### src/rtl/hex_scan_if.sv
// Host-side and display-side signals of the seven-segment scan controller.
// Latency: n/a (wires only).
// Backpressure: none; writes are always accepted.
// Signals:
//   wr_en/wr_addr/wr_data : byte-wide digit-pair write into the shadow buffer
//   blank_mask/blink_mask : live per-digit display controls
//   an_n/seg              : registered, active-low digit enables and segments
//   digit_idx             : current scan digit
//   frame_tick            : pulse on the first output cycle of digit 0 after a commit
//   upd_pending           : shadow holds writes not yet committed
interface hex_scan_if #(
    parameter int NUM_DIGITS = 8
);
    localparam int AW = $clog2(NUM_DIGITS / 2);
    localparam int DW = $clog2(NUM_DIGITS);

    logic                  wr_en;
    logic [AW-1:0]         wr_addr;
    logic [7:0]            wr_data;
    logic [NUM_DIGITS-1:0] blank_mask;
    logic [NUM_DIGITS-1:0] blink_mask;
    logic [NUM_DIGITS-1:0] an_n;
    logic [6:0]            seg;
    logic [DW-1:0]         digit_idx;
    logic                  frame_tick;
    logic                  upd_pending;

    // Host / display-consumer side.
    modport master (
        output wr_en, wr_addr, wr_data, blank_mask, blink_mask,
        input  an_n, seg, digit_idx, frame_tick, upd_pending
    );

    // Controller side.
    modport slave (
        input  wr_en, wr_addr, wr_data, blank_mask, blink_mask,
        output an_n, seg, digit_idx, frame_tick, upd_pending
    );
endinterface

### src/rtl/hex_scan_ctrl.sv
// Time-multiplexed 7-segment scanner with shadow/active buffers committed at frame wrap.
// Latency: an_n/seg reflect slot state one cycle later; writes show after the next commit.
// Backpressure: none; writes accepted every cycle, masks sampled live.
// Ports: clk, rst_n (async active-low), bus (hex_scan_if.slave: write port,
//        blank/blink masks, an_n, seg, digit_idx, frame_tick, upd_pending).
module hex_scan_ctrl #(
    parameter int NUM_DIGITS   = 8,
    parameter int SCAN_DIV     = 50000,
    parameter int DEAD         = 4,
    parameter int BLINK_FRAMES = 64
) (
    input  logic        clk,
    input  logic        rst_n,
    hex_scan_if.slave   bus
);
    localparam int AW = $clog2(NUM_DIGITS / 2);
    localparam int DW = $clog2(NUM_DIGITS);
    localparam int CW = (SCAN_DIV > 1) ? $clog2(SCAN_DIV) : 1;
    localparam int BW = (BLINK_FRAMES > 1) ? $clog2(BLINK_FRAMES) : 1;

    localparam logic [CW-1:0] DIV_LAST   = CW'(SCAN_DIV - 1);
    localparam logic [DW-1:0] DIGIT_LAST = DW'(NUM_DIGITS - 1);
    localparam logic [BW-1:0] BLINK_LAST = BW'(BLINK_FRAMES - 1);
    localparam logic [CW:0]   DEAD_LIM   = (CW + 1)'(DEAD);
    localparam logic [NUM_DIGITS-1:0] ONE = {{(NUM_DIGITS - 1){1'b0}}, 1'b1};

    // ------------------------------------------------------------------
    // Scan state
    // ------------------------------------------------------------------
    logic [CW-1:0] div_cnt;
    logic [DW-1:0] digit_idx;
    logic [BW-1:0] blink_cnt;
    logic          blink_phase;   // 1 = blinking digits visible

    logic [3:0]    shadow [NUM_DIGITS];
    logic [3:0]    active [NUM_DIGITS];
    logic          upd_pending;

    logic [NUM_DIGITS-1:0] an_q;
    logic [6:0]            seg_q;
    logic                  tick_arm;
    logic                  frame_tick_q;

    logic slot_end;
    logic wrap;

    assign slot_end = (div_cnt == DIV_LAST);
    assign wrap     = slot_end && (digit_idx == DIGIT_LAST);

    // Digit-pair addressing: pair k covers digits 2k (low nibble) and 2k+1.
    logic [DW-1:0] wr_lo_idx;
    logic [DW-1:0] wr_hi_idx;

    assign wr_lo_idx = {bus.wr_addr, 1'b0};
    assign wr_hi_idx = {bus.wr_addr, 1'b1};

    // ------------------------------------------------------------------
    // Shared decoder: one nibble mux feeding one hex-to-segment table.
    // ------------------------------------------------------------------
    logic [3:0] cur_nib;
    logic [6:0] dec_seg;

    assign cur_nib = active[digit_idx];

    always_comb begin
        dec_seg = 7'h7F;
        case (cur_nib)
            4'h0: dec_seg = 7'h40;
            4'h1: dec_seg = 7'h79;
            4'h2: dec_seg = 7'h24;
            4'h3: dec_seg = 7'h30;
            4'h4: dec_seg = 7'h19;
            4'h5: dec_seg = 7'h12;
            4'h6: dec_seg = 7'h02;
            4'h7: dec_seg = 7'h78;
            4'h8: dec_seg = 7'h00;
            4'h9: dec_seg = 7'h10;
            4'hA: dec_seg = 7'h08;
            4'hB: dec_seg = 7'h03;
            4'hC: dec_seg = 7'h46;
            4'hD: dec_seg = 7'h21;
            4'hE: dec_seg = 7'h06;
            4'hF: dec_seg = 7'h0E;
            default: dec_seg = 7'h7F;
        endcase
    end

    // Next-cycle output values computed from the current slot state.
    logic                  in_dead;
    logic                  dark;
    logic [NUM_DIGITS-1:0] an_nxt;
    logic [6:0]            seg_nxt;

    assign in_dead = ({1'b0, div_cnt} < DEAD_LIM);
    assign dark    = bus.blank_mask[digit_idx] ||
                     (bus.blink_mask[digit_idx] && !blink_phase);
    assign an_nxt  = in_dead ? {NUM_DIGITS{1'b1}} : ~(ONE << digit_idx);
    assign seg_nxt = dark ? 7'h7F : dec_seg;

    // ------------------------------------------------------------------
    // Counters
    // ------------------------------------------------------------------
    always_ff @(posedge clk or negedge rst_n) begin
        if (!rst_n) begin
            div_cnt     <= '0;
            digit_idx   <= '0;
            blink_cnt   <= '0;
            blink_phase <= 1'b1;
        end else begin
            if (slot_end) begin
                div_cnt <= '0;
                if (digit_idx == DIGIT_LAST) begin
                    digit_idx <= '0;
                end else begin
                    digit_idx <= digit_idx + DW'(1);
                end
            end else begin
                div_cnt <= div_cnt + CW'(1);
            end

            if (wrap) begin
                if (blink_cnt == BLINK_LAST) begin
                    blink_cnt   <= '0;
                    blink_phase <= ~blink_phase;
                end else begin
                    blink_cnt <= blink_cnt + BW'(1);
                end
            end
        end
    end

    // ------------------------------------------------------------------
    // Buffers. A write in the commit cycle lands in shadow only: active
    // takes the pre-write shadow, and upd_pending stays set for next frame.
    // ------------------------------------------------------------------
    always_ff @(posedge clk or negedge rst_n) begin
        if (!rst_n) begin
            for (int i = 0; i < NUM_DIGITS; i++) begin
                shadow[i] <= 4'h0;
                active[i] <= 4'h0;
            end
            upd_pending <= 1'b0;
        end else begin
            if (wrap) begin
                for (int i = 0; i < NUM_DIGITS; i++) begin
                    active[i] <= shadow[i];
                end
            end

            if (bus.wr_en) begin
                shadow[wr_lo_idx] <= bus.wr_data[3:0];
                shadow[wr_hi_idx] <= bus.wr_data[7:4];
            end

            if (bus.wr_en) begin
                upd_pending <= 1'b1;
            end else if (wrap) begin
                upd_pending <= 1'b0;
            end
        end
    end

    // ------------------------------------------------------------------
    // Output registers. frame_tick is delayed twice after the commit so it
    // lines up with the first registered output of digit 0; the post-reset
    // frame has no preceding commit and therefore no tick.
    // ------------------------------------------------------------------
    always_ff @(posedge clk or negedge rst_n) begin
        if (!rst_n) begin
            an_q         <= {NUM_DIGITS{1'b1}};
            seg_q        <= 7'h7F;
            tick_arm     <= 1'b0;
            frame_tick_q <= 1'b0;
        end else begin
            an_q         <= an_nxt;
            seg_q        <= seg_nxt;
            tick_arm     <= wrap;
            frame_tick_q <= tick_arm;
        end
    end

    assign bus.an_n        = an_q;
    assign bus.seg         = seg_q;
    assign bus.digit_idx   = digit_idx;
    assign bus.frame_tick  = frame_tick_q;
    assign bus.upd_pending = upd_pending;

endmodule

### src/flat_wrapper.sv
// flat-port wrapper written by rule: the top's interface ports become plain ports
module hex_scan_ctrl_flat 
#(
    parameter int NUM_DIGITS   = 8,
    parameter int SCAN_DIV     = 50000,
    parameter int DEAD         = 4,
    parameter int BLINK_FRAMES = 64
)
  (clk, rst_n, bus_wr_en, bus_wr_addr, bus_wr_data, bus_blank_mask, bus_blink_mask, bus_an_n, bus_seg, bus_digit_idx, bus_frame_tick, bus_upd_pending);
  hex_scan_if #(.NUM_DIGITS(NUM_DIGITS)) bus_i ();
  input  logic clk;
  input  logic rst_n;
  input wire logic [$bits(bus_i.wr_en)-1:0] bus_wr_en;
  input wire logic [$bits(bus_i.wr_addr)-1:0] bus_wr_addr;
  input wire logic [$bits(bus_i.wr_data)-1:0] bus_wr_data;
  input wire logic [$bits(bus_i.blank_mask)-1:0] bus_blank_mask;
  input wire logic [$bits(bus_i.blink_mask)-1:0] bus_blink_mask;
  output wire logic [$bits(bus_i.an_n)-1:0] bus_an_n;
  output wire logic [$bits(bus_i.seg)-1:0] bus_seg;
  output wire logic [$bits(bus_i.digit_idx)-1:0] bus_digit_idx;
  output wire logic [$bits(bus_i.frame_tick)-1:0] bus_frame_tick;
  output wire logic [$bits(bus_i.upd_pending)-1:0] bus_upd_pending;
  assign bus_i.wr_en = bus_wr_en;
  assign bus_i.wr_addr = bus_wr_addr;
  assign bus_i.wr_data = bus_wr_data;
  assign bus_i.blank_mask = bus_blank_mask;
  assign bus_i.blink_mask = bus_blink_mask;
  assign bus_an_n = bus_i.an_n;
  assign bus_seg = bus_i.seg;
  assign bus_digit_idx = bus_i.digit_idx;
  assign bus_frame_tick = bus_i.frame_tick;
  assign bus_upd_pending = bus_i.upd_pending;
  hex_scan_ctrl #(.NUM_DIGITS(NUM_DIGITS), .SCAN_DIV(SCAN_DIV), .DEAD(DEAD), .BLINK_FRAMES(BLINK_FRAMES)) u_core (.clk(clk), .rst_n(rst_n), .bus(bus_i));
endmodule
### config.mk
export PLATFORM = ihp-sg13g2
export DESIGN_NAME = hex_scan_ctrl_flat
export DESIGN_NICKNAME = d
export VERILOG_FILES = /design/src/rtl/hex_scan_if.sv /design/src/rtl/hex_scan_ctrl.sv /design/src/flat_wrapper.sv
export SDC_FILE = /design/constraint.sdc
export NUM_CORES = 1
export LEC_CHECK = 0
export CORE_UTILIZATION = 60
export DETAILED_ROUTE_END_ITERATION = 10
export DONT_BUFFER_PORTS = 1
export PLACE_DENSITY = 0.8
export SLEW_MARGIN = 40
export SYNTH_ARGS = -nofsm -noshare
export SYNTH_HDL_FRONTEND = slang
export SYNTH_SLANG_ARGS = --single-unit
### constraint.sdc
create_clock -name clk -period 1.6 [get_ports clk]
set_input_delay 0.32 -clock clk [delete_from_list [all_inputs] [get_ports clk]]
set_output_delay 0.32 -clock clk [all_outputs]
set_load 0.01 [all_outputs]
==> results of run 1 <==
==> sequential cells by signal (all words and copies together) (netlist names) <==
name,cells
u_core.bus.frame_tick,1
u_core.shadow,32
u_core.bus.digit_idx,3
u_core.bus.upd_pending,1
u_core.active,32
u_core.div_cnt,16
u_core.blink_phase,1
u_core.bus.an_n,8
u_core.bus.seg,7
u_core.blink_cnt,6
u_core.tick_arm,1
==> critical path, cell delays in order, from the launching register on <==
cell and delay [ns]:
sg13g2_dfrbpq_1 0.24, sg13g2_nand4_1 0.13, sg13g2_buf_1 0.18, sg13g2_nor4_2 0.28, sg13g2_nand4_1 0.28, sg13g2_inv_2 0.06
sg13g2_o21ai_1 0.07, sg13g2_a21o_1 0.12
==> stage by stage <==
step           cell area, um2  total power [mW]  hold WS (ns)  cells
6_report                 9180              5.33        0.0851    394
3_5_place_dp             8750              4.01         0.188    373
2_1_floorplan            8840              3.98         0.184    369
5_1_grt                  9180              5.47        0.0629    394
3_3_place_gp             8750              4.01         0.187    373
4_1_cts                  9170              5.37        0.0714    394
==> cell type report <==
type / instances / area [um2]
Clock buffer: 17 / 392
Clock inverter: 4 / 21.8
Fill cell: 622 / 5000
Inverter: 29 / 161
Multi-Input combinational cell: 211 / 3080
Sequential cell: 108 / 5290
Timing Repair Buffer: 25 / 229
==> what timing repair did <==
| action | 4_1_cts | 5_1_grt |
|---|---|---|
| setup buffers | 0 | 0 |
| endpoints found under the hold margin | 0 | 0 |
| setup endpoints to repair | 0 | 1 |
| hold buffers | 0 | 0 |
| gates resized for setup | 0 | 1 |
==> power groups by stage <==
stage / Combinational (mW) / Sequential [mW] / Clock [mW]
2_1_floorplan: 0.104 / 3.88 / 0
4_1_cts: 0.115 / 3.86 / 1.39
3_5_place_dp: 0.114 / 3.90 / 0
3_3_place_gp: 0.111 / 3.89 / 0
6_report: 0.114 / 3.86 / 1.36
5_1_grt: 0.125 / 3.87 / 1.48
==> kinds of logic after synthesis <==
| logic type | Yosys count | synth area share |
|---|---|---|
| compound gates | 18 | 0.0216 |
| flops | 108 | 0.599 |
| buf+inv | 50 | 0.0534 |
| simple gates | 85 | 0.0895 |
| xor+xnor | 24 | 0.0394 |
| mux | 84 | 0.197 |
==> worst paths after layout <==
| path | startpoint | end | slack, ns | cells after the start |
|---|---|---|---|---|
| setup reg to reg | u_core.div_cnt[2] | u_core.div_cnt[15] | 0.13 | 7 |
| setup / recovery | u_core.div_cnt[2] | u_core.div_cnt[15] | 0.13 | 7 |
| max in group asynchronous | rst_n | u_core.blink_cnt[4] | 1.43 | 0 |
| hold / removal | rst_n | u_core.shadow[21] | 0.09 | 0 |
| min in group clk | bus_wr_en | u_core.bus.upd_pending | 0.09 | 1 |
| hold reg to reg | u_core.tick_arm | u_core.bus.frame_tick | 0.20 | 0 |
==> metal layers <==
metal / vias up / GRT usage / share of wire
Metal5: - / 0 / 0
Metal4: 0 / 0 / 0.023
Metal3: 40 / 0.104 / 0.44
Metal2: 1107 / 0.171 / 0.54
Metal1: 1422 / - / -
==> layout by cell type, fill, tap and decap left out, drive strengths merged, types with 3 or more instances in the layout <==
cell type | Yosys | final
nor4 | 6 | 6
xor2 | 7 | 7
o21ai | 7 | 7
nand3 | 12 | 12
buf | 21 | 42
dfrbpq | 108 | 108
nor2 | 17 | 17
a21oi | 5 | 5
nand2 | 17 | 17
xnor2 | 17 | 17
mux4 | 11 | 11
inv | 29 | 33
a21o | 3 | 3
a221oi | 3 | 3
nand4 | 5 | 5
mux2 | 73 | 73
nor3 | 17 | 17
==> report_table.html, run 1 <==
<table>
<tr><th>Metric</th><th>Value</th></tr>
<tr><th colspan="2">Outcome</th></tr>
<tr><td>Run status</td><td>complete, but fails checks</td></tr>
<tr><td>Violations in the final reports</td><td>fanout limit</td></tr>
<tr><th colspan="2">Power and ir drop</th></tr>
<tr><td>Relative contribution of the clock network to total power</td><td>0.255</td></tr>
<tr><td>Sequential share of power</td><td>0.724</td></tr>
<tr><td>P_int</td><td>4.65 mW</td></tr>
<tr><td>Worst IR drop on VDD</td><td>7.66 mV</td></tr>
<tr><td>Power per Cell Area</td><td>581 nW/um2</td></tr>
<tr><td>Switch Pwr</td><td>0.675 mW</td></tr>
<tr><td>Fraction of power spent switching nets</td><td>0.127</td></tr>
<tr><td>Relative contribution of combinational cells to total power</td><td>0.021</td></tr>
<tr><td>Static Leakage</td><td>374 nW</td></tr>
<tr><th colspan="2">Timing</th></tr>
<tr><td>Post-route clock skew</td><td>0.00709 ns</td></tr>
<tr><td>Share of the clock period used by the worst path after layout</td><td>0.921</td></tr>
<tr><td>Transition at the pin with the smallest max-transition slack</td><td>0.597 ns</td></tr>
<tr><td>Headroom to the max-slew limit</td><td>0.762</td></tr>
<tr><td>Max Clk Rate</td><td>678 MHz</td></tr>
<tr><td>Pins over their slew limit</td><td>0</td></tr>
<tr><td>Hold Fails Final Rpt</td><td>0</td></tr>
<tr><td>Number of max-fanout violations in the final report</td><td>1</td></tr>
<tr><td>Least setup slack across all paths after layout</td><td>0.126 ns</td></tr>
<tr><td>Setup-violating endpoint count in the final report</td><td>0</td></tr>
<tr><td>Unrepaired setup endpoints after global routing</td><td>no</td></tr>
<tr><td>Min cycle time layout</td><td>1.47 ns</td></tr>
<tr><td>Setup tns final</td><td>0 ns</td></tr>
<tr><th colspan="2">Synth</th></tr>
<tr><td>Total nets after synthesis</td><td>398</td></tr>
<tr><td>Average footprint of a synthesized cell</td><td>23.9 um2</td></tr>
<tr><td>Dominant cells by area after synthesis</td><td>sg13g2_dfrbpq_1, sg13g2_mux2_1, sg13g2_mux4_1</td></tr>
<tr><td>Number of warning messages in the yosys log</td><td>1</td></tr>
<tr><td>Sequential element share of the synthesized area</td><td>0.599</td></tr>
<tr><td>Flip-flop and latch count after synthesis</td><td>108</td></tr>
<tr><td>Most frequent cells after synthesis</td><td>sg13g2_dfrbpq_1, sg13g2_mux2_1, sg13g2_inv_1</td></tr>
<tr><td>Most frequent cell after synthesis</td><td>sg13g2_dfrbpq_1</td></tr>
<tr><td>Area share of the largest cell type after synthesis</td><td>0.599</td></tr>
<tr><td>Post-synthesis cell area</td><td>8840 um2</td></tr>
<tr><td>Biggest area consumer among synthesized cells</td><td>sg13g2_dfrbpq_1</td></tr>
<tr><td>Post-synth top flop</td><td>sg13g2_dfrbpq_1</td></tr>
<tr><td>Cell count after synthesis</td><td>369</td></tr>
<tr><td>Synth cell types</td><td>33</td></tr>
<tr><th colspan="2">Cells and area</th></tr>
<tr><td>P&amp;R area growth vs syn</td><td>3.88%</td></tr>
<tr><td>Number of nets at the end of the flow</td><td>421</td></tr>
<tr><td>Total inserted antenna cells</td><td>0</td></tr>
<tr><td>Final core utilization</td><td>0.648</td></tr>
<tr><td>Share of cells above drive strength 1</td><td>0.0838</td></tr>
<tr><th colspan="2">Worst setup path</th></tr>
<tr><td>Required time reported for the critical path endpoint</td><td>1.83 ns</td></tr>
<tr><td>Data arrival time at the worst-slack endpoint</td><td>1.70 ns</td></tr>
<tr><td>Element type at the critical path end</td><td>register</td></tr>
<tr><td>Sort of element at the start of the critical path</td><td>register</td></tr>
<tr><td>Worst setup path category</td><td>reg2reg</td></tr>
<tr><td>Crit path max fanout</td><td>8</td></tr>
<tr><th colspan="2">Job</th></tr>
<tr><td>Max-Cap Viols</td><td>0</td></tr>
<tr><th colspan="2">Floorplan</th></tr>
<tr><td>Number of rows in the core area</td><td>31</td></tr>
<tr><td>Count of boundary I/O pins</td><td>49</td></tr>
<tr><td>Area enclosed by the die boundary</td><td>24400 um2</td></tr>
<tr><td>Area of the placeable core</td><td>14200 um2</td></tr>
<tr><td>Height of the chip</td><td>156 um</td></tr>
<tr><td>Initial core utilization</td><td>0.623</td></tr>
<tr><td>Well-tap cell count</td><td>0</td></tr>
<tr><td>Die X</td><td>156 um</td></tr>
<tr><th colspan="2">CTS</th></tr>
<tr><td>Total clock sinks</td><td>108</td></tr>
<tr><td>Clock tree from TritonCTS</td><td>done</td></tr>
<tr><td>Clock buffer count from CTS</td><td>17</td></tr>
<tr><td>Post-CTS clock slew at the launch and capture registers of the worst setup and hold paths</td><td>0.04 ns</td></tr>
<tr><td>Buffer depth of the longest clock path</td><td>2</td></tr>
<tr><td>Clock root buffer</td><td>sg13g2_buf_4</td></tr>
<tr><td>Clock insertion delay at the later pin of the skew report</td><td>0.34 ns</td></tr>
<tr><td>CTS HTree Levels</td><td>4</td></tr>
<tr><th colspan="2">Route</th></tr>
<tr><td>Final ANT Viol Nets</td><td>0</td></tr>
<tr><td>Via count</td><td>2569</td></tr>
<tr><td>Routed length on Metal2</td><td>6.21 mm</td></tr>
<tr><td>DR WL Metal4</td><td>265 um</td></tr>
<tr><td>Routed length per instance</td><td>29.2 um</td></tr>
<tr><td>DRC errors left</td><td>0</td></tr>
<tr><td>Drt pass-1 iters</td><td>4</td></tr>
<tr><td>Detailed-routed wire length on Metal3</td><td>5.04 mm</td></tr>
<tr><td>Vias per inst</td><td>6.52</td></tr>
<tr><td>Total Routed Length</td><td>11.5 mm</td></tr>
<tr><td>Number of DRC markers in iteration 0</td><td>138</td></tr>
<tr><th colspan="2">Global routing</th></tr>
<tr><td>Largest net degree at the start of global routing</td><td>109</td></tr>
<tr><td>Total track usage</td><td>0.0670</td></tr>
<tr><td>First-pass GRT wire length</td><td>18.3 mm</td></tr>
<tr><td>Vias in the first global route</td><td>2698</td></tr>
<tr><td>Overflow left after global routing</td><td>0</td></tr>
<tr><td>Antenna violations before repair</td><td>0</td></tr>
<tr><th colspan="2">Placement</th></tr>
<tr><td>Weighted congestion reported at the end of routability-driven placement</td><td>0.464</td></tr>
<tr><td>Detailed placer's ending HPWL</td><td>8.42 mm</td></tr>
<tr><td>Worst setup slack after placement</td><td>0.121 ns</td></tr>
<tr><td>Port Buffers</td><td>0</td></tr>
<tr><th colspan="2">Hold path</th></tr>
<tr><td>Type of the tightest min-delay check</td><td>in2async</td></tr>
</table>
Note: power is estimated with default switching activity, not from simulation.
==> run 2: changes to the inputs <==
--- a/config.mk
+++ b/config.mk
@@ -5,6 +5,7 @@
 export SDC_FILE = /design/constraint.sdc
 export NUM_CORES = 1
 export LEC_CHECK = 0
+export CORE_ASPECT_RATIO = 1.5
 export CORE_UTILIZATION = 60
 export DETAILED_ROUTE_END_ITERATION = 10
 export DONT_BUFFER_PORTS = 1
==> run 2 against run 1 <==
  * The flow still finishes with violations (fanout limit)
  * Combinational power up 4%
  * Count of clock-buffer cells in the layout unchanged
  * Sequential share of layout area decreased by 1.8 points
==> report_table.html, run 2 (synthesis results as in run 1) <==
<table>
<tr><th>Metric</th><th>Value</th></tr>
<tr><th colspan="2">Outcome</th></tr>
<tr><td>Run status</td><td>complete, but fails checks</td></tr>
<tr><td>Violations in the final reports</td><td>fanout limit</td></tr>
<tr><th colspan="2">CTS</th></tr>
<tr><td>CTS HTree Levels</td><td>4 (unchanged)</td></tr>
<tr><td>CTS hold repair buffers</td><td>0 (unchanged)</td></tr>
<tr><td>Post-CTS clock slew at the launch and capture registers of the worst setup and hold paths</td><td>0.03 ns (about the same)</td></tr>
<tr><td>Clock insertion delay at the later pin of the skew report</td><td>0.30 ns (-0.04 ns)</td></tr>
<tr><td>Buffer depth of the longest clock path</td><td>2 (unchanged)</td></tr>
<tr><td>Total clock sinks</td><td>108 (unchanged)</td></tr>
<tr><td>Clock tree from TritonCTS</td><td>done</td></tr>
<tr><td>Clock root buffer</td><td>sg13g2_buf_8</td></tr>
<tr><td>Clock buffer count from CTS</td><td>17 (unchanged)</td></tr>
<tr><th colspan="2">Floorplan</th></tr>
<tr><td>Height of the chip</td><td>184 um (+17%)</td></tr>
<tr><td>Initial core utilization</td><td>0.625 (+0.00176)</td></tr>
<tr><td>Well-tap cell count</td><td>0 (unchanged)</td></tr>
<tr><td>Die X</td><td>134 um (-14%)</td></tr>
<tr><td>Area of the placeable core</td><td>14100 um2 (-0.28%)</td></tr>
<tr><td>Area enclosed by the die boundary</td><td>24600 um2 (+0.72%)</td></tr>
<tr><td>Number of rows in the core area</td><td>38 (+23%)</td></tr>
<tr><td>Count of boundary I/O pins</td><td>49 (unchanged)</td></tr>
<tr><th colspan="2">Cells and area</th></tr>
<tr><td>Number of nets at the end of the flow</td><td>413 (-1.9%)</td></tr>
<tr><td>Most frequent standard cell in the layout excluding fill and tap cells</td><td>sg13g2_dfrbpq_1</td></tr>
<tr><td>Top Registers</td><td>u_core.active: 32 flops, u_core.shadow: 32 flops, u_core.div_cnt: 16 flops</td></tr>
<tr><td>Share of cells above drive strength 1</td><td>0.0959 (+0.0121)</td></tr>
<tr><td>P&amp;R area growth vs syn</td><td>7.19%</td></tr>
<tr><td>Summed area of non-filler cells in the final layout</td><td>9470 um2 (+3.2%)</td></tr>
<tr><td>Filler instances</td><td>588 (-5.5%)</td></tr>
<tr><td>Final core utilization</td><td>0.670 (+0.0225)</td></tr>
<tr><td>Total inserted antenna cells</td><td>0 (unchanged)</td></tr>
<tr><td>Commonest non-fill, non-tap cells in the layout</td><td>sg13g2_dfrbpq_1, sg13g2_mux2_1, sg13g2_inv_1</td></tr>
<tr><th colspan="2">Hold path</th></tr>
<tr><td>Type of the tightest min-delay check</td><td>in2reg</td></tr>
<tr><th colspan="2">Timing</th></tr>
<tr><td>Min cycle time layout</td><td>1.50 ns (+0.0279 ns)</td></tr>
<tr><td>Headroom to the max-slew limit</td><td>0.747 (-0.0146)</td></tr>
<tr><td>Share of the clock period used by the worst path after layout</td><td>0.939 (+0.0175)</td></tr>
<tr><td>Setup-violating endpoint count in the final report</td><td>0 (unchanged)</td></tr>
<tr><td>Least setup slack across all paths after layout</td><td>0.0981 ns (-0.0279 ns)</td></tr>
<tr><td>Hold Fails Final Rpt</td><td>0 (unchanged)</td></tr>
<tr><td>Max Clk Rate</td><td>666 MHz (-1.9%)</td></tr>
<tr><td>Number of max-fanout violations in the final report</td><td>1 (unchanged)</td></tr>
<tr><td>Transition at the pin with the smallest max-transition slack</td><td>0.634 ns (+0.0367 ns)</td></tr>
<tr><td>Post-route clock skew</td><td>0.00571 ns (-0.00137 ns)</td></tr>
<tr><td>Pins over their slew limit</td><td>0 (unchanged)</td></tr>
<tr><td>Unrepaired setup endpoints after global routing</td><td>no</td></tr>
<tr><td>Setup tns final</td><td>0 ns (unchanged)</td></tr>
<tr><th colspan="2">Global routing</th></tr>
<tr><td>Overflow left after global routing</td><td>0 (unchanged)</td></tr>
<tr><td>Largest net degree at the start of global routing</td><td>109 (unchanged)</td></tr>
<tr><td>Total track usage</td><td>0.0712 (+0.00420)</td></tr>
<tr><td>Vias in the first global route</td><td>2765 (+2.5%)</td></tr>
<tr><td>First-pass GRT wire length</td><td>19.0 mm (+4.1%)</td></tr>
<tr><td>Antenna violations before repair</td><td>0 (unchanged)</td></tr>
<tr><th colspan="2">Route</th></tr>
<tr><td>Final ANT Viol Nets</td><td>0 (unchanged)</td></tr>
<tr><td>Number of DRC markers in iteration 0</td><td>121 (-12%)</td></tr>
<tr><td>Total Routed Length</td><td>12.1 mm (+5.1%)</td></tr>
<tr><td>Vias per inst</td><td>6.90 (+5.8%)</td></tr>
<tr><td>Drt pass-1 iters</td><td>4 (unchanged)</td></tr>
<tr><td>DRC errors left</td><td>0 (unchanged)</td></tr>
<tr><td>Via count</td><td>2662 (+3.6%)</td></tr>
<tr><td>Routed length per instance</td><td>31.4 um (+7.3%)</td></tr>
<tr><th colspan="2">Power and ir drop</th></tr>
<tr><td>Worst IR drop on VDD</td><td>6.18 mV (-19%)</td></tr>
<tr><td>Switch Pwr</td><td>0.803 mW (+19%)</td></tr>
<tr><td>Overall power of the completed layout</td><td>6.20 mW (+16%)</td></tr>
<tr><td>Relative contribution of combinational cells to total power</td><td>0.019 (-0.002)</td></tr>
<tr><td>Static Leakage</td><td>363 nW (-3.0%)</td></tr>
<tr><td>Sequential share of power</td><td>0.623 (-0.101)</td></tr>
<tr><td>P_int</td><td>5.40 mW (+16%)</td></tr>
<tr><td>Relative contribution of the clock network to total power</td><td>0.358 (+0.103)</td></tr>
<tr><td>Fraction of power spent switching nets</td><td>0.129 (+0.00269)</td></tr>
<tr><td>Power per Cell Area</td><td>655 nW/um2 (+13%)</td></tr>
<tr><th colspan="2">Worst setup path</th></tr>
<tr><td>Data arrival time at the worst-slack endpoint</td><td>1.65 ns (-0.05 ns)</td></tr>
<tr><td>Element type at the critical path end</td><td>register</td></tr>
<tr><td>Worst setup path category</td><td>reg2reg</td></tr>
<tr><td>Required time reported for the critical path endpoint</td><td>1.75 ns (-0.08 ns)</td></tr>
<tr><td>Sort of element at the start of the critical path</td><td>register</td></tr>
<tr><td>Crit path max fanout</td><td>7 (-1)</td></tr>
<tr><th colspan="2">Placement</th></tr>
<tr><td>Port Buffers</td><td>0 (unchanged)</td></tr>
<tr><td>Detailed placer's ending HPWL</td><td>8.61 mm (+2.2%)</td></tr>
<tr><td>Weighted congestion reported at the end of routability-driven placement</td><td>0.467 (+0.78%)</td></tr>
<tr><td>Worst setup slack after placement</td><td>0.0465 ns (-0.0745 ns)</td></tr>
<tr><td>Placed cell area</td><td>8680 um2 (-0.81%)</td></tr>
<tr><th colspan="2">Job</th></tr>
<tr><td>Max-Cap Viols</td><td>0 (unchanged)</td></tr>
</table>
-- run 2: area by class of cell --
cell class,count,area [um2],share of cell area
sequential,108,5290,0.559
multi-input combinational,211,3080,0.326
clock buffer,17,749,0.0791
timing repair buffer,17,161,0.0170
inverter,29,161,0.0170
clock inverter,4,21.8,0.00230
-- run 2: per-stage QoR --
| step | hold WS, ns | cells |
|---|---|---|
| floorplan | 0.184 | 369 |
| global placement | 0.185 | 365 |
| detailed placement | 0.186 | 365 |
| CTS | 0.102 | 386 |
| global route | 0.0885 | 386 |
| finish | 0.121 | 386 |
-- run 2: critical path: stages, from the launching register on --
cell,delay (ns)
sg13g2_dfrbpq_1,0.26
sg13g2_buf_1,0.24
sg13g2_nand2b_1,0.14
sg13g2_nor3_1,0.06
sg13g2_nor3_2,0.21
sg13g2_nand2_2,0.16
sg13g2_mux2_1,0.16
sg13g2_a221oi_1,0.12
-- run 2: power groups by stage --
stage / combinational, mW / clock [mW] / sequential [mW]
after floorplan: 0.104 / 0 / 3.88
final: 0.118 / 2.22 / 3.87
after CTS: 0.119 / 2.26 / 3.87
after global placement: 0.113 / 0 / 3.89
after global routing: 0.130 / 2.36 / 3.88
after detailed placement: 0.116 / 0 / 3.90
-- run 2: timing repair --
action / 4_1_cts / 5_1_grt
resized for setup: 0 / 4
setup endpoints to repair: 0 / 18
setup buffers: 0 / 0
-- run 2: final timing paths --
check                                         from                      to  slack, ns  cells past startpoint
min in group asynchronous                    rst_n       u_core.shadow[17]       0.13                      0
max                        u_core.bus.digit_idx[1]       u_core.bus.seg[6]        0.1                      7
min                                      bus_wr_en  u_core.bus.upd_pending       0.12                      1
min reg2reg                        u_core.tick_arm   u_core.bus.frame_tick       0.19                      0
max in group asynchronous                    rst_n       u_core.bus.seg[6]       1.40                      0
max reg2reg                u_core.bus.digit_idx[1]       u_core.bus.seg[6]        0.1                      7
-- run 2: layer usage --
metal,vias up,share of wire,track usage,wire (um)
Metal3,41,0.41,0.101,4910
Metal4,0,0.016,0.000187,194
Metal2,1213,0.58,0.194,7010
Metal1,1408,-,-,-
Metal5,-,0,0,0
==> run 3: changes to the inputs <==
--- a/config.mk
+++ b/config.mk
@@ -5,7 +5,8 @@
 export SDC_FILE = /design/constraint.sdc
 export NUM_CORES = 1
 export LEC_CHECK = 0
-export CORE_ASPECT_RATIO = 1.5
+export ABC_CLOCK_PERIOD_IN_PS = 1600
+export CORE_ASPECT_RATIO = 1.4
 export CORE_UTILIZATION = 60
 export DETAILED_ROUTE_END_ITERATION = 10
 export DONT_BUFFER_PORTS = 1
==> run 3 against run 2 <==
  * Count of clock-buffer cells in the layout stayed put
  * Worst hold slack better by 0.0042 ns
  * Flip-flop and latch count stayed put
  * The flow still finishes with violations (fanout limit)
  * Final area is 0.65% higher
  * Total power hardly changed
  * Routed wire length is 1.3% lower
  * Critical path type unchanged
  * Die area is 0.22% lower
  * Critical path depth stayed put
  * Clock power hardly changed
  * Clock skew is 0.0062 ns higher
  * Sequential share of layout area is 0.36 points lower
  * Worst setup slack better by 0.054 ns
==> report_table.html, run 3 (synthesis results as in run 1) <==
<table>
<tr><th>Metric</th><th>Value</th></tr>
<tr><th colspan="2">Global routing</th></tr>
<tr><td>Overflow left after global routing</td><td>0 (unchanged)</td></tr>
<tr><td>Total track usage</td><td>0.0708 (-0.000440)</td></tr>
<tr><td>Vias in the first global route</td><td>2843 (+2.8%)</td></tr>
<tr><td>First-pass GRT wire length</td><td>19.2 mm (+0.91%)</td></tr>
<tr><td>Largest net degree at the start of global routing</td><td>109 (unchanged)</td></tr>
<tr><td>Antenna violations before repair</td><td>0 (unchanged)</td></tr>
<tr><th colspan="2">Placement</th></tr>
<tr><td>Number of instances in the placed design</td><td>369 (+1.1%)</td></tr>
<tr><td>Port Buffers</td><td>0 (unchanged)</td></tr>
<tr><td>Worst setup slack after placement</td><td>0.0788 ns (+0.0322 ns)</td></tr>
<tr><td>Detailed placer's ending HPWL</td><td>8.47 mm (-1.6%)</td></tr>
<tr><td>Weighted congestion reported at the end of routability-driven placement</td><td>0.543 (+16%)</td></tr>
<tr><th colspan="2">CTS</th></tr>
<tr><td>Clock tree from TritonCTS</td><td>done</td></tr>
<tr><td>Clock root buffer</td><td>sg13g2_buf_8</td></tr>
<tr><td>Total clock sinks</td><td>108 (unchanged)</td></tr>
<tr><td>CTS HTree Levels</td><td>4 (unchanged)</td></tr>
<tr><td>Clock buffer count from CTS</td><td>17 (unchanged)</td></tr>
<tr><td>Clock insertion delay at the later pin of the skew report</td><td>0.30 ns (about the same)</td></tr>
<tr><td>Buffer depth of the longest clock path</td><td>2 (unchanged)</td></tr>
<tr><td>Number of setup buffers added after CTS</td><td>0 (unchanged)</td></tr>
<tr><td>Post-CTS clock slew at the launch and capture registers of the worst setup and hold paths</td><td>0.03 ns (about the same)</td></tr>
<tr><th colspan="2">Worst setup path</th></tr>
<tr><td>Slowest stage cell on the critical path</td><td>sg13g2_dfrbpq_1</td></tr>
<tr><td>Gate family responsible for the most delay along the worst path</td><td>simple AND/OR/NAND/NOR gates</td></tr>
<tr><td>Critical Path Source</td><td>u_core.bus.digit_idx[0]</td></tr>
<tr><td>Cells along the critical path</td><td>buf_2 -&gt; nand3b_1 -&gt; o21ai_1 -&gt; nand2_1 -&gt; nand2_2 -&gt; mux2_1 -&gt; a221oi_1</td></tr>
<tr><td>End of the worst register-to-register path</td><td>u_core.bus.seg[6]</td></tr>
<tr><td>Sort of element at the start of the critical path</td><td>register</td></tr>
<tr><td>Element type at the critical path end</td><td>register</td></tr>
<tr><td>R2R depth</td><td>7 (unchanged)</td></tr>
<tr><td>Critical path buffers and inverters</td><td>1 (unchanged)</td></tr>
<tr><td>Crit path max fanout</td><td>7 (unchanged)</td></tr>
<tr><td>Data arrival time at the worst-slack endpoint</td><td>1.60 ns (-0.05 ns)</td></tr>
<tr><td>Required time reported for the critical path endpoint</td><td>1.75 ns (about the same)</td></tr>
<tr><td>Worst setup path category</td><td>reg2reg</td></tr>
<tr><td>Origin of the critical flop-to-flop path</td><td>u_core.bus.digit_idx[0]</td></tr>
<tr><td>Register-to-register path setup slack</td><td>0.15 ns (+0.05 ns)</td></tr>
<tr><td>Max stage delay on crit path</td><td>0.30 ns (+0.04 ns)</td></tr>
<tr><th colspan="2">Route</th></tr>
<tr><td>Via count</td><td>2659 (-0.11%)</td></tr>
<tr><td>Routed length per instance</td><td>30.7 um (-2.3%)</td></tr>
<tr><td>DRC errors left</td><td>0 (unchanged)</td></tr>
<tr><td>Drt pass-1 iters</td><td>4 (unchanged)</td></tr>
<tr><td>Total Routed Length</td><td>12.0 mm (-1.3%)</td></tr>
<tr><td>Vias per inst</td><td>6.82 (-1.1%)</td></tr>
<tr><td>Final ANT Viol Nets</td><td>0 (unchanged)</td></tr>
<tr><td>Number of DRC markers in iteration 0</td><td>120 (-0.83%)</td></tr>
<tr><th colspan="2">Timing</th></tr>
<tr><td>Number of max-fanout violations in the final report</td><td>1 (unchanged)</td></tr>
<tr><td>Setup tns final</td><td>0 ns (unchanged)</td></tr>
<tr><td>Unrepaired setup endpoints after global routing</td><td>no</td></tr>
<tr><td>Post-route clock skew</td><td>0.0119 ns (+0.00623 ns)</td></tr>
<tr><td>Min cycle time layout</td><td>1.45 ns (-0.0537 ns)</td></tr>
<tr><td>Headroom to the max-slew limit</td><td>0.757 (+0.00997)</td></tr>
<tr><td>Max Clk Rate</td><td>691 MHz (+3.7%)</td></tr>
<tr><td>Hold Fails Final Rpt</td><td>0 (unchanged)</td></tr>
<tr><td>Setup-violating endpoint count in the final report</td><td>0 (unchanged)</td></tr>
<tr><td>Least setup slack across all paths after layout</td><td>0.152 ns (+0.0537 ns)</td></tr>
<tr><td>Transition at the pin with the smallest max-transition slack</td><td>0.609 ns (-0.0250 ns)</td></tr>
<tr><td>Share of the clock period used by the worst path after layout</td><td>0.905 (-0.0336)</td></tr>
<tr><td>Pins over their slew limit</td><td>0 (unchanged)</td></tr>
<tr><th colspan="2">Cells and area</th></tr>
<tr><td>Most frequent standard cell in the layout excluding fill and tap cells</td><td>sg13g2_dfrbpq_1</td></tr>
<tr><td>Commonest non-fill, non-tap cells in the layout</td><td>sg13g2_dfrbpq_1, sg13g2_mux2_1, sg13g2_inv_1</td></tr>
<tr><td>Number of nets at the end of the flow</td><td>417 (+0.97%)</td></tr>
<tr><td>Top Registers</td><td>u_core.active: 32 flops, u_core.shadow: 32 flops, u_core.div_cnt: 16 flops</td></tr>
<tr><td>Final standard cell count with taps included and fillers excluded</td><td>390 (+1.0%)</td></tr>
<tr><td>Total inserted antenna cells</td><td>0 (unchanged)</td></tr>
<tr><td>Filler instances</td><td>583 (-0.85%)</td></tr>
<tr><td>Share of cells above drive strength 1</td><td>0.0872 (-0.00868)</td></tr>
<tr><td>P&amp;R area growth vs syn</td><td>7.89%</td></tr>
<tr><th colspan="2">Floorplan</th></tr>
<tr><td>Height of the chip</td><td>179 um (-2.7%)</td></tr>
<tr><td>Number of rows in the core area</td><td>37 (-2.6%)</td></tr>
<tr><td>Count of boundary I/O pins</td><td>49 (unchanged)</td></tr>
<tr><td>Die X</td><td>138 um (+2.6%)</td></tr>
<tr><td>Well-tap cell count</td><td>0 (unchanged)</td></tr>
<tr><td>Area enclosed by the die boundary</td><td>24600 um2 (-0.22%)</td></tr>
<tr><td>Area of the placeable core</td><td>14300 um2 (+1.2%)</td></tr>
<tr><td>Initial core utilization</td><td>0.618 (-0.00722)</td></tr>
<tr><th colspan="2">Power and ir drop</th></tr>
<tr><td>Worst IR drop on VDD</td><td>6.37 mV (+3.1%)</td></tr>
<tr><td>Power per Cell Area</td><td>651 nW/um2 (-0.60%)</td></tr>
<tr><td>Static Leakage</td><td>376 nW (+3.6%)</td></tr>
<tr><th colspan="2">Outcome</th></tr>
<tr><td>Violations in the final reports</td><td>fanout limit</td></tr>
<tr><td>Run status</td><td>complete, but fails checks</td></tr>
<tr><th colspan="2">Hold path</th></tr>
<tr><td>Type of the tightest min-delay check</td><td>in2async</td></tr>
<tr><th colspan="2">Job</th></tr>
<tr><td>Max-Cap Viols</td><td>0 (unchanged)</td></tr>
</table>
==> run 3: cell types whose count changed in the layout (fill, tap and decap cells not counted), sizes merged <==
cell / before / now
buf: 34 / 38
==> run 3: per-stage QoR <==
stage	power, mW	area (um2)	utilization	hold slack, ns
after floorplan	3.98	8840	-	0.184
after global placement	4.01	8750	0.612	0.184
after global routing	6.36	9530	0.667	0.109
final	6.21	9530	0.667	0.125
after CTS	6.24	9520	0.666	0.119
after detailed placement	4.02	8750	0.612	0.186
==> run 3: worst max-delay path by stage <==
stage	to	slack, ns	depth (start not counted)
floorplan	u_core.bus.seg[3]	0.32	8
CTS	u_core.bus.seg[6]	0.06	7
global placement	u_core.active[24]	0.14	6
global route	u_core.bus.seg[6]	0.03	7
finish	u_core.bus.seg[6]	0.15	7
detailed placement	u_core.bus.seg[6]	0.08	7
==> run 3: layer usage <==
layer | vias up | global-route usage | routed length (um)
Metal5 | - | 0 | 0
Metal4 | 0 | 0.000388 | 143
Metal3 | 37 | 0.105 | 4940
Metal2 | 1207 | 0.190 | 6880
Metal1 | 1415 | - | -
==> run 3: report_power, final <==
part | switching, mW | internal (mW) | total [mW]
clock network | 0.721 | 1.50 | 2.22
logic | 0.0326 | 0.0844 | 0.117
registers | 0.0521 | 3.81 | 3.87
==> run 3: cell type report <==
class / instances / area [um2] / share of cell area
Clock buffer: 17 / 749 / 0.0786
Clock inverter: 4 / 21.8 / 0.00228
Inverter: 29 / 161 / 0.0169
Multi-Input combinational cell: 211 / 3080 / 0.324
Sequential cell: 108 / 5290 / 0.555
Timing Repair Buffer: 21 / 223 / 0.0234
==> run 3: timing repair <==
action                                 CTS  global route
gates resized for setup                  0             4
setup endpoints to repair                0             5
endpoints found under the hold margin    0             0
hold buffers                             0             0
